===== src/rtl/clock_cal_pkg.sv =====
// clock_cal_pkg: shared calendar constants and helpers for the clock/calendar chain
package clock_cal_pkg;

    localparam int MONTH_FEB      = 2;
    localparam int DAY_MIN        = 1;
    localparam int DAY_W          = 5;
    localparam int YEAR_W_DEFAULT = 14;

    // April, June, September and November are the only 30-day months
    function automatic logic is_30_day(input logic [3:0] m);
        return (m == 4'd4) || (m == 4'd6) || (m == 4'd9) || (m == 4'd11);
    endfunction

endpackage


===== src/rtl/month_length.sv =====
// month_length: number of days in the given month of the given year (Gregorian)
module month_length
    import clock_cal_pkg::*;
#(
    parameter int YEAR_W = YEAR_W_DEFAULT
) (
    input  logic [3:0]        month,
    input  logic [YEAR_W-1:0] year,
    output logic [DAY_W-1:0]  max_day
);

    logic leap;

    // Leap when divisible by 4, except centuries not divisible by 400; illegal months read as 31
    always_comb begin
        leap    = (year[1:0] == 2'b00) &&
                  (((year % YEAR_W'(100)) != '0) || ((year % YEAR_W'(400)) == '0));
        max_day = (month == 4'(MONTH_FEB)) ? (leap ? DAY_W'(29) : DAY_W'(28)) :
                  is_30_day(month)         ? DAY_W'(30) : DAY_W'(31);
    end

endmodule


===== src/rtl/day_counter.sv =====
// day_counter: day-of-month register with carry to the month counter, manual set and clamping
module day_counter
    import clock_cal_pkg::*;
#(
    parameter int YEAR_W = YEAR_W_DEFAULT
) (
    input  logic              clk,
    input  logic              rst_n,
    input  logic              up,
    input  logic              down,
    input  logic              signal,
    input  logic              manual_set,
    input  logic [3:0]        month,
    input  logic [YEAR_W-1:0] year,
    output logic [DAY_W-1:0]  day,
    output logic              signal_out
);

    localparam logic [DAY_W-1:0] FIRST = DAY_W'(DAY_MIN);

    logic [DAY_W-1:0] max_day;

    month_length #(.YEAR_W(YEAR_W)) u_month_length (
        .month   (month),
        .year    (year),
        .max_day (max_day)
    );

    // Manual up beats down beats carry; when idle, pull the day back inside a shortened month
    always_ff @(posedge clk or negedge rst_n) begin
        if (!rst_n) begin
            day        <= FIRST;
            signal_out <= 1'b0;
        end else begin
            signal_out <= 1'b0;
            if (manual_set && up)
                day <= (day >= max_day) ? FIRST : day + 1'b1;
            else if (manual_set && down)
                day <= (day <= FIRST) ? max_day : (day > max_day) ? max_day : day - 1'b1;
            else if (!manual_set && signal) begin
                if (day >= max_day) begin
                    day        <= FIRST;
                    signal_out <= 1'b1;
                end else begin
                    day <= day + 1'b1;
                end
            end else if (day > max_day)
                day <= max_day;
        end
    end

endmodule


===== config.mk =====
export PLATFORM = ihp-sg13g2
export DESIGN_NAME = day_counter
export DESIGN_NICKNAME = d
export VERILOG_FILES = /design/src/rtl/clock_cal_pkg.sv /design/src/rtl/month_length.sv /design/src/rtl/day_counter.sv
export SDC_FILE = /design/constraint.sdc
export NUM_CORES = 1
export LEC_CHECK = 0
export ABC_AREA = 1
export BUFFER_PORTS_ARGS = -buffer_cell sg13g2_buf_2
export CELL_PAD_IN_SITES_DETAIL_PLACEMENT = 1
export CELL_PAD_IN_SITES_GLOBAL_PLACEMENT = 2
export CORE_MARGIN = 25
export CORE_UTILIZATION = 31
export CTS_CLUSTER_SIZE = 5
export DETAILED_ROUTE_END_ITERATION = 8
export PLACE_DENSITY = 0.79
export SYNTH_ARGS = -nofsm -noshare
export SYNTH_HDL_FRONTEND = slang
export SYNTH_SLANG_ARGS = --single-unit

===== constraint.sdc =====
create_clock -name clk -period 4.4 [get_ports clk]
set_input_delay 0.66 -clock clk [delete_from_list [all_inputs] [get_ports clk]]
set_output_delay 0.66 -clock clk [all_outputs]
set_load 0.02 [all_outputs]

* Word-level counts from Yosys, hierarchy flattened
Cells that the tools add are included.
** Storage, ports and cells
- Flip-flop bits (word level) :: 6
- Logic and storage cells :: 41
** Cells by class
- Add/subtract/negate cells :: 2
- Divide/modulo/power cells :: 2
- $lt $le $gt $ge :: 3
- Eq/ne operators :: 5
- Muxes and demuxes :: 14
- Reduce and logical (&&, ||, !) cells :: 13
** Operators with widths (number)
- $mux 5 :: 8
- $logic_not 14->1 :: 1
- $mod 14x7->14 const B :: 1
- $mod 14x9->14 const B :: 1
- $reduce_bool 14->1 :: 1
- $eq 4x3->1 const B :: 2
- $eq 4x4->1 const B :: 2
- $mux 1 :: 6
- $add 5x1->5 const B :: 1
- $ge 5x5->1 :: 1
- $gt 5x5->1 :: 1
- $le 5x1->1 const B :: 1
- $sub 5x1->5 const B :: 1
- $eq 4x2->1 const B :: 1
- $logic_and 1x1->1 :: 4
- $logic_or 1x1->1 :: 4
- $reduce_bool 4->1 :: 1
- $logic_not 2->1 :: 1
- $logic_not 1->1 :: 1

* Logic depth before layout (Yosys ltp)
Gate-level depths: netlist (run 1).
- Depth in word-level cells :: 11
- Mapped depth :: 48
- Gate-level depth less buffers :: 48

* Modules after synthesis
Synthesis (run 1) repeated with hierarchy kept, for this count alone.
** Unflattened totals
- Cell total of the unflattened synthesis :: 249
- Area total of the unflattened synthesis :: 2373.2 µm²
** Modules (own cells, without submodules)
- month_length :: instances 1, cells an instance 140, area each 1204.7 µm²
- day_counter :: instances 1, cells an instance 109, area each 1168.4 µm²

* Worst setup path after synthesis (run 1)
OpenSTA, ideal clock, no wires.
- Path kind :: in2reg
- Start :: input port year[13]
- End :: register day[0]
- Setup time :: 0.117 ns
- Arrival :: 3.526 ns
- Path slack :: 0.757 ns
- Stages :: 41
- Path buffers :: 0
- Cells stage by stage :: nand2_2 -> nand3b_1 -> nand3_1 -> nand3_1 -> nand2_2 -> nand2_2 -> nand2_2 -> nor2b_2 -> nor2b_1 -> nand2_2 -> nand3_1 -> nand4_1 -> nand2_2 -> nand2_2 -> nand2_1 -> xor2_1 -> nand3_1 -> nand2_2 -> [... 5 more ...] -> nand2_2 -> nand2_2 -> nand2_1 -> a21oi_2 -> nand2_2 -> nand2_2 -> nand2_2 -> nand2_2 -> nand2_2 -> nand2_2 -> nand2_2 -> nand2_1 -> nand3_1 -> nand2_2 -> inv_4 -> nor2_2 -> nand3_1 -> nand2_1
** Between the ends
- Cells in the longest elaborated chain, start to end :: 11
- Elaborated cells between the ends (all ways) :: 18
- Classes of those cells :: div: 2; order compare: 2; mux: 9; reduce/logical: 5
** RTL lines
- start: declaration :: RTL line day_counter.sv:14 : input logic [YEAR_W-1:0] year,
- $mod 14x7->14 or $mod 14x9->14 (tied branches) :: RTL line month_length.sv:17 : (((year % YEAR_W'(100)) != '0) || ((year % YEAR_W'(400)) == '0));
- $reduce_bool 14->1 or $logic_not 14->1 (tied branches) :: RTL line month_length.sv:17
- $logic_or 1x1->1 * :: RTL line month_length.sv:17
- $logic_and 1x1->1 * :: RTL line month_length.sv:16 : leap = (year[1:0] == 2'b00) &&
- $mux 1 * :: RTL line month_length.sv:18 : max_day = (month == 4'(MONTH_FEB)) ? (leap ? DAY_W'(29) : DAY_W'(28)) :
- $mux 5 * :: RTL line month_length.sv:18
- $ge 5x5->1 or $gt 5x5->1 (tied branches)
- $mux 5 (on tied branches) :: RTL line day_counter.sv:37, day_counter.sv:41, day_counter.sv:39
- $mux 5 (on tied branches) :: RTL line day_counter.sv:40, day_counter.sv:39
- $mux 5 :: RTL line day_counter.sv:38 : else if (manual_set && down)
- $mux 5 :: RTL line day_counter.sv:36 : if (manual_set && up)
- end signal: assignment :: RTL line day_counter.sv:37 : day <= (day >= max_day) ? FIRST : day + 1'b1;
- end signal: assignment :: RTL line day_counter.sv:39 : day <= (day <= FIRST) ? max_day : (day > max_day) ? max_day : day - 1'b1;
- end signal: assignment :: RTL line day_counter.sv:45 : day <= day + 1'b1;
- end: declaration :: RTL line day_counter.sv:15 : output logic [DAY_W-1:0] day,
Every way passes the cells marked *; elsewhere a longest branch is shown, timed or not. The select of a mux whose other input is x is not followed.
A chain may end at the register's enable or synchronous reset.

* Worst setup path after layout (run 1)
- Start :: input port year[10]
- End :: register day[0]
Same word-level chain as after synthesis.

==> reports/metrics.yaml, run 1 <==
floorplanning:
  core_sq_um: 6668
  nWellTaps: 0
  die_area_sq_um: 18110
  top_level_ports: 30
  rows: 21
  start_util_pct: 33.25
  die_w_um: 134.6
  die_h_um: 134.6
clock_tree:
  clk_latency_ns: 0.16
  cts_inserted_buffers: 3
  clk_pin_slew_ns: 0.03
  clockBufferDepth: 2
  cts_htree_levels: 1
  cts_sinks: 6
  cts_tree: "done"
  cts_root_buf: "buf_4"
synth:
  synth_mux_area_share_pct: 0
  synth.avg_cell_area_sq_um: 9.435
  yosysWarnings: 1
  yosysUniqueCellTypes: 25
  synthCells: 235
  syn_area_sq_um: 2217
  synth.net_count: 259
  synth-xor-area-share_pct: 2.619
  synth_top_area_cell: "nand2_1"
  synth_compound_area_share_pct: 14.97
  synth_top_area_share_pct: 16.04
  yosys.area_share.simple_pct: 59.25
  synth_seq_area_share_pct: 13.26
  ys_ff_latch: 6
  yosys-top-cells-area: "nand2_1, dfrbpq_1, nand2_2, inv_1, nand3_1"
  synth_comb_area_leader: "simple AND/OR/NAND/NOR gates"
routing:
  wl_metal4_um: 9
  drc: 0
  post_drt_wl_per_cell_um: 19.14
  num_vias: 1450
  dr.pass1.iters: 4
  wl_metal3_um: 2428
  viasPerCell: 5.331
  wl_metal2_um: 2749
  first_iter_violations: 56
  routed_wl_um: 5207
  detail-route-antenna-nets: 0
placement:
  place.gp.congestion: 0.5064
  post-place-ws_ns: 0.1108
  numPortBuffers: 29
  place_hpwl_um: 4532
flow_run:
  cap_viol_max_count: 0
sta:
  fin_crit_sh_pct: 88.73
  worst_slack_ns: 0.4960
  drv_fanout: 0
  tns_ns: 0
  rsz0062_at_grt: "no"
  fin_crit_ns: 3.904
  final_hold_viol_count: 0
  hold_ws_ns: 0.3721
  slew_viol_final: 0
  fmax_mhz: 256.1
  fin_skew_ns: 0.002797
  max_slew_margin_pct: 89.55
  setup_viol: 0
  tightest_slew_ns: 0.2621
finish:
  ff_latch_area_sq_um: 293.9
  fin_nets: 298
  multi_input_area_sq_um: 1707
  final_common_cell: "nand2_1"
  diodes: 0
  drive_gt1_share_pct: 23.53
  final_cell_mix: "nand2_1, inv_1, buf_2, nor2_1, nand2_2"
  final_core_util_pct: 38.56
  n_fill_cell: 567
  area_growth_syn_to_layout_pct: 15.96
global_routing:
  grt_pass1_wl_um: 8546
  grt_pass1_vias: 1604
  antenna_found_initial: 0
  grt.overflow.total: 0
  grt_usage_pct: 3.960
  grt_start_max_net_pins: 9
worst_hold_path:
  hold_path.class: "flip-flop to flip-flop"
critical_path:
  path_delay_family: "simple AND/OR/NAND/NOR gates"
  start_kind: "primary input"
  cpMostUsedCell: "nand2_2"
  cpPeakStageDelay_ns: 0.14
  slowest_stage: "nand3_1"
  cp-end-kind: "flip-flop"
  cp.buffers_inverters: 6
  crit_fanout: 6
  path_class: "primary input to flip-flop"
  arrival_ns: 3.95
  required_ns: 4.45
pwr:
  powerDensity_nw_per_um2: 171.5
  power_leakage_uw: 0.2326
  vdd_drop_max_uv: 1094
outcome:
  status: "finished, final reports clean"
[what timing repair did]
item,CTS,global route
gates resized for setup,0,1
setup buffers,0,2
hold endpoints to repair,0,0
setup endpoints to repair,0,5
hold buffers,0,0
[cell type report]
class / count / area share [%]
inverters: 39 / 8.539
repair buffers: 34 / 11.93
flip-flops and latches: 6 / 11.43
clock buffers: 3 / 1.694
multi-input cells: 190 / 66.41
[worst register-to-register path, delay by kind of cell, from the launching register on]
kind                   cells  stage delay, ns
DFF                        1            0.27
AOI/OAI and AO/OA          2            0.12
buffers and inverters      2            0.16
and+or+nand+nor            6            0.50
[synthesized netlist by cell type]
library cell	instances
nand2_1	49
inv_1	37
nor2_1	27
nand2_2	24
nand3_1	22
o21ai_1	15
a21oi_1	14
nor2b_1	7
dfrbpq_1	6
nand2b_1	5
nor3_1	5
a221oi_1	3
and2_1	3
nand3b_1	3
nand4_1	2
nor4_1	2
xnor2_1	2
xor2_1	2
a21oi_2	1
a22oi_1	1
inv_2	1
inv_4	1
nand2b_2	1
nor2_2	1
nor2b_2	1
[power by group]
group | switching [uW] | internal [uW]
registers | 24.2 | 105
logic | 166 | 106
clock network | 14.7 | 24.9
[metal layers]
| metal | GRT usage [%] | part of all wire [%] |
|---|---|---|
| Metal4 | 0 | 0.17 |
| Metal3 | 6.870 | 47 |
| Metal5 | 0 | 0.36 |
| Metal2 | 9.210 | 53 |
[through the flow]
stage	cell area [sq um]	cells	power [uW]
2_1_floorplan	2217	235	324.8
3_3_place_gp	2502	267	399.5
3_5_place_dp	2502	267	399.2
4_1_cts	2546	270	440.0
5_1_grt	2571	272	487.2
6_report	2571	272	441.0
[logic make-up (layout without fill, tap and decap cells)]
| family | count (synthesis) | in the layout |
|---|---|---|
| AND/OR/NAND/NOR | 152 | 152 |
| flip-flops | 6 | 6 |
| buffers and inverters | 39 | 76 |
| AO/OA/AOI/OAI | 34 | 34 |
| XOR/XNOR | 4 | 4 |
[path summary, 6_finish.rpt]
path,from,slack (ns),endpoint,cells after the start
worst min register to register,day[0],0.37,day[0],2
worst min-delay path,day[0],0.37,day[0],2
worst max register to register,day[2],3.22,day[1],10
min in group asynchronous,rst_n,0.72,day[4],1
worst max-delay path,year[10],0.50,day[0],45
max in group asynchronous,rst_n,3.66,signal_out,1
[state kept, by name (all words and copies together), names as in the netlist]
register,count
day,5
signal_out,1
No activity file was read; power rests on OpenSTA's default activity.
==> run 2, diff against run 1 <==
CORE_MARGIN = default   (was 25)
PLACE_DENSITY = 0.84   (was 0.79)
clock period = 3.6 ns   (was 4.4 ns; I/O delays follow)
==> run 2 against run 1 <==
The flow now finishes with violations (setup timing). Via count increased by 31%. First-iteration DRC count increased by 150%. Routed wire length increased by 35%. Largest cell class unchanged.
==> reports/metrics.yaml, run 2 (synthesis results as in run 1) <==
finish:
  largest_reg_flops: 5  # unchanged
  area_growth_syn_to_layout_pct: 60.97  # was 15.96%
  final_cell_mix: "buf_1, nand2_2, inv_1, buf_2, nand2_1"  # was nand2_1, inv_1, buf_2, nor2_1, nand2_2
  multi_input_area_sq_um: 1849  # was 1707 sq um
  ff_latch_area_sq_um: 293.9  # unchanged
  regMostFlops: "day"  # unchanged
  diodes: 0  # unchanged
  final_cell_area_sq_um: 3569  # was 2571 sq um
  reg_top3: "day x5, signal_out x1"  # unchanged
  final_common_cell: "buf_1"  # was nand2_1
  n_fill_cell: 600  # was 567
  fin_nets: 394  # was 298
  drive_gt1_share_pct: 29.62  # was 23.53%
clock_tree:
  ctsHoldBuffers: 0  # unchanged
  cts_inserted_buffers: 3  # unchanged
  cts_tree: "done"  # unchanged
  cts_root_buf: "buf_4"  # unchanged
  cts_htree_levels: 1  # unchanged
  cts_sinks: 6  # unchanged
  clk_latency_ns: 0.16  # about the same
  clk_pin_slew_ns: 0.03  # about the same
  clockBufferDepth: 2  # unchanged
floorplanning:
  core_sq_um: 6985  # was 6668 sq um
  die_h_um: 119.6  # was 134.6 um
  start_util_pct: 31.74  # was 33.25%
  rows: 22  # was 21
  die_w_um: 119.6  # was 134.6 um
  die_area_sq_um: 14300  # was 18110 sq um
  nWellTaps: 0  # unchanged
  top_level_ports: 30  # unchanged
sta:
  fmax_mhz: 267.3
  final_hold_viol_count: 0  # unchanged
  tns_ns: -0.5619  # was 0 ns
  fin_skew_ns: 0.003812  # was 0.002797 ns
  drv_fanout: 0  # unchanged
  tightest_slew_ns: 0.2242  # was 0.2621 ns
  fin_crit_ns: 3.741
  fin_crit_sh_pct: 103.9
  setup_viol: 5  # was 0
  max_slew_margin_pct: 91.06  # was 89.55%
  worst_slack_ns: -0.1411  # was 0.4960 ns
  rsz0062_at_grt: "yes"  # was no
  slew_viol_final: 0  # unchanged
critical_path:
  path_class: "primary input to flip-flop"  # unchanged
  required_ns: 3.63  # was 4.45 ns
  arrival_ns: 3.77  # was 3.95 ns
  start_kind: "primary input"  # unchanged
  slowest_stage: "nand4_1"  # was nand3_1
  cpMostUsedCell: "nand2_2"  # unchanged
  cpPeakStageDelay_ns: 0.17  # was 0.14 ns
  cp-end-kind: "flip-flop"  # unchanged
  crit_fanout: 4  # was 6
placement:
  place_area_sq_um: 2957  # was 2502 sq um
  place_hpwl_um: 4991  # was 4532 um
  numPortBuffers: 29  # unchanged
  post-place-ws_ns: -0.2855  # was 0.1108 ns
  place.gp.congestion: 0.5040  # was 0.5064
outcome:
  violations: "setup timing"
  status: "complete, but fails checks"  # was finished, final reports clean
routing:
  post_drt_wl_per_cell_um: 19.08  # was 19.14 um
  drc: 0  # unchanged
  routed_wl_um: 7022  # was 5207 um
  viasPerCell: 5.155  # was 5.331
  num_vias: 1897  # was 1450
  detail-route-antenna-nets: 0  # unchanged
  dr.pass1.iters: 4  # unchanged
  first_iter_violations: 138  # was 56
flow_run:
  cap_viol_max_count: 0  # unchanged
pwr:
  powerDensity_nw_per_um2: 188.9  # was 171.5 nW/um^2
  vdd_drop_max_uv: 1239  # was 1094 uV
  power_leakage_uw: 0.1870  # was 0.2326 uW
global_routing:
  grt_pass1_vias: 1897  # was 1604
  grt_start_max_net_pins: 9  # unchanged
  grt.overflow.total: 0  # unchanged
  grt_pass1_wl_um: 11100  # was 8546 um
  antenna_found_initial: 0  # unchanged
  grt_usage_pct: 6.554  # was 3.960%
worst_hold_path:
  hold_path.class: "flip-flop to flip-flop"  # unchanged
[run 2: worst paths after layout]
kind / slack [ns] / cells past startpoint / endpoint / start
setup / recovery: -0.14 / 43 / day[1] / year[13]
hold / removal: 0.39 / 2 / day[3] / day[3]
setup reg to reg: 2.37 / 10 / day[1] / day[2]
hold reg to reg: 0.39 / 2 / day[3] / day[3]
max in group asynchronous: 2.96 / 1 / day[2] / rst_n
min in group asynchronous: 0.62 / 1 / day[1] / rst_n
[run 2: per-layer routing]
| metal | vias to the layer above | GRT usage, % | wire length, um |
|---|---|---|---|
| Metal4 | 0 | 0 | 175 |
| Metal5 | - | 0 | 0 |
| Metal3 | 20 | 8.107 | 2283 |
| Metal2 | 849 | 19.60 | 4563 |
| Metal1 | 1028 | - | - |
[run 2: metrics by stage]
stage | hold WS, ns | cells | util, % | power [uW]
finish | 0.3921 | 368 | 51.09 | 674.3
global route | 0.4228 | 368 | 51.09 | 741.3
global placement | 0.3672 | 329 | 42.34 | 531.3
detailed placement | 0.3758 | 329 | 42.34 | 540.0
CTS | 0.3925 | 360 | 47.97 | 632.2
floorplan | 0.3306 | 235 | - | 396.9
[run 2: timing repair]
action,CTS,global route
setup buffers,29,10
endpoints found under the setup margin,6,6
gates resized for setup,24,31
pin swaps,24,30
[run 2: worst max-delay path, delay by kind of cell]
kind	cells	cell delay, ns
AO/OA/AOI/OAI	3	0.27
buffers and inverters	9	0.71
AND/OR/NAND/NOR	31	2.25
[run 2: power breakdown]
part | switching, uW | internal, uW
sequential | 32.3 | 129
combinational | 260 | 207
clock | 15.3 | 30.3
total | 308 | 366
[run 2: cell type report]
class	instances	area share, %
Multi-Input combinational cell	190	51.80
Inverter	39	6.914
Clock buffer	3	1.220
Timing Repair Buffer	130	31.83
Sequential cell	6	8.236
==> run 3, diff against run 2 <==
SETUP_SLACK_MARGIN = 0.05   (was default)
==> run 3 against run 2 <==
Sequential share of layout area rose by 0.21 points. Critical path depth rose by 1. Clock skew barely moved. Setup slack got worse by 0.018 ns. First-iteration DRC count fell by 20%. Global-route usage barely moved. Clock-buffer cell count did not move. Routed wire length fell by 2.3%. The run still ends with setup timing unresolved. Final cell count fell by 0.54%. Via count fell by 1.1%.
==> reports/metrics.yaml, run 3 (synthesis results as in run 1) <==
critical_path:
  start_kind: "primary input"  # unchanged
  reg2reg_slack_ns: 2.37  # about the same
  path_class: "primary input to flip-flop"  # unchanged
  slowest_stage: "a221oi_1"  # was nand4_1
  cp-end-kind: "flip-flop"  # unchanged
  cpPeakStageDelay_ns: 0.18  # was 0.17 ns
  arrival_ns: 3.79  # was 3.77 ns
  crit_fanout: 4  # unchanged
  required_ns: 3.63  # about the same
  cpMostUsedCell: "nand2_2"  # unchanged
clock_tree:
  clk_latency_ns: 0.16  # about the same
  cts_tree: "done"  # unchanged
  cts_inserted_buffers: 3  # unchanged
  ctsHoldBuffers: 0  # unchanged
  cts_htree_levels: 1  # unchanged
  clk_pin_slew_ns: 0.03  # about the same
  cts_root_buf: "buf_4"  # unchanged
  cts_sinks: 6  # unchanged
  clockBufferDepth: 2  # unchanged
finish:
  regMostFlops: "day"  # unchanged
  final_common_cell: "buf_1"  # unchanged
  ff_latch_area_sq_um: 293.9  # unchanged
  drive_gt1_share_pct: 28.69  # was 29.62%
  reg_top3: "day x5, signal_out x1"  # unchanged
  n_fill_cell: 603  # was 600
  area_growth_syn_to_layout_pct: 57.04  # was 60.97%
  final_core_util_pct: 49.84  # was 51.09%
  largest_reg_flops: 5  # unchanged
  multi_input_area_sq_um: 1842  # was 1849 sq um
  final_cell_mix: "buf_1, nand2_2, inv_1, buf_2, nand2_1"  # unchanged
  diodes: 0  # unchanged
  fin_nets: 392  # was 394
floorplanning:
  die_h_um: 119.6  # unchanged
  die_w_um: 119.6  # unchanged
  nWellTaps: 0  # unchanged
  die_area_sq_um: 14300  # unchanged
  start_util_pct: 31.74  # unchanged
  top_level_ports: 30  # unchanged
  rows: 22  # unchanged
  core_sq_um: 6985  # unchanged
placement:
  post-place-ws_ns: -0.2855  # unchanged
  numPortBuffers: 29  # unchanged
  place_hpwl_um: 4991  # unchanged
  place.gp.congestion: 0.5040  # unchanged
routing:
  drc: 0  # unchanged
  first_iter_violations: 110  # was 138
  wl_metal4_um: 136  # was 175 um
  routed_wl_um: 6858  # was 7022 um
  wl_metal3_um: 2217  # was 2283 um
  viasPerCell: 5.126  # was 5.155
  detail-route-antenna-nets: 0  # unchanged
  post_drt_wl_per_cell_um: 18.74  # was 19.08 um
  dr.pass1.iters: 4  # unchanged
  num_vias: 1876  # was 1897
  wl_metal2_um: 4502  # was 4563 um
sta:
  tightest_slew_ns: 0.2285  # was 0.2242 ns
  fin_crit_ns: 3.759  # was 3.741 ns
  slew_viol_final: 0  # unchanged
  tns_ns: -0.6369  # was -0.5619 ns
  fin_crit_sh_pct: 104.4  # was 103.9%
  drv_fanout: 0  # unchanged
  fin_skew_ns: 0.003984  # was 0.003812 ns
  max_slew_margin_pct: 90.89  # was 91.06%
  hold_ws_ns: 0.3891  # was 0.3921 ns
  rsz0062_at_grt: "yes"  # unchanged
  final_hold_viol_count: 0  # unchanged
  fmax_mhz: 266.0  # was 267.3 MHz
  worst_slack_ns: -0.1591  # was -0.1411 ns
  setup_viol: 5  # unchanged
global_routing:
  grt_pass1_wl_um: 11110  # was 11100 um
  grt_start_max_net_pins: 9  # unchanged
  grt_pass1_vias: 1899  # was 1897
  grt_usage_pct: 6.561  # was 6.554%
  grt.overflow.total: 0  # unchanged
  antenna_found_initial: 0  # unchanged
pwr:
  power_leakage_uw: 0.1907  # was 0.1870 uW
  vdd_drop_max_uv: 1381  # was 1239 uV
  powerDensity_nw_per_um2: 190.9  # was 188.9 nW/um^2
flow_run:
  cap_viol_max_count: 0  # unchanged
worst_hold_path:
  hold_path.class: "flip-flop to flip-flop"  # unchanged
outcome:
  status: "complete, but fails checks"  # unchanged
  violations: "setup timing"  # unchanged
run 3: cell count changes in the layout (fill, tap and decap cells not counted), sizes merged:
cell,delta
buf,-2
run 3: per-layer routing:
layer | up-vias | part of all wire (%) | GRT usage [%]
Metal4 | 2 | 2.0 | 0
Metal2 | 825 | 66 | 19.60
Metal3 | 29 | 32 | 8.133
Metal1 | 1020 | - | -
Metal5 | - | 0.015 | 0
run 3: path summary, 6_finish.rpt:
kind | start | end | cells after the start
min in group asynchronous | rst_n | day[1] | 1
hold / removal | day[2] | day[2] | 2
max in group asynchronous | rst_n | day[2] | 1
hold reg to reg | day[2] | day[2] | 2
setup / recovery | year[10] | day[1] | 44
setup reg to reg | day[0] | day[3] | 10
run 3: cell type report:
class                      instances  area share, %
sequential                         6          8.442
clock buffer                       3          1.251
timing repair buffer             128          30.90
inverter                          39          6.514
multi-input combinational        190          52.89
run 3: power breakdown:
group | internal, uW | switching (uW)
logic | 201 | 257
registers | 129 | 32.3
clock network | 30.3 | 15.4
total | 360 | 305
run 3: what timing repair did:
| action | CTS | global route |
|---|---|---|
| setup endpoints to repair | 6 | 6 |
| resized for setup | 25 | 21 |
| pin swaps | 25 | 26 |
| setup buffers | 29 | 7 |
run 3: critical path: cells and delay by family:
kind / cells / cell delay [ns]
xor gates and xnor gates: 1 / 0.14
AOI/OAI and AO/OA: 5 / 0.51
and+or+nand+nor: 30 / 2.02
buffers and inverters: 8 / 0.57
run 3: stage by stage:
step                std cells  area (sq um)  total power [uW]
floorplan                 235          2217             396.9
global placement          329          2957             531.3
detailed placement        329          2957             540.0
CTS                       360          3357             634.5
global route              366          3482             731.0
finish                    366          3482             664.8
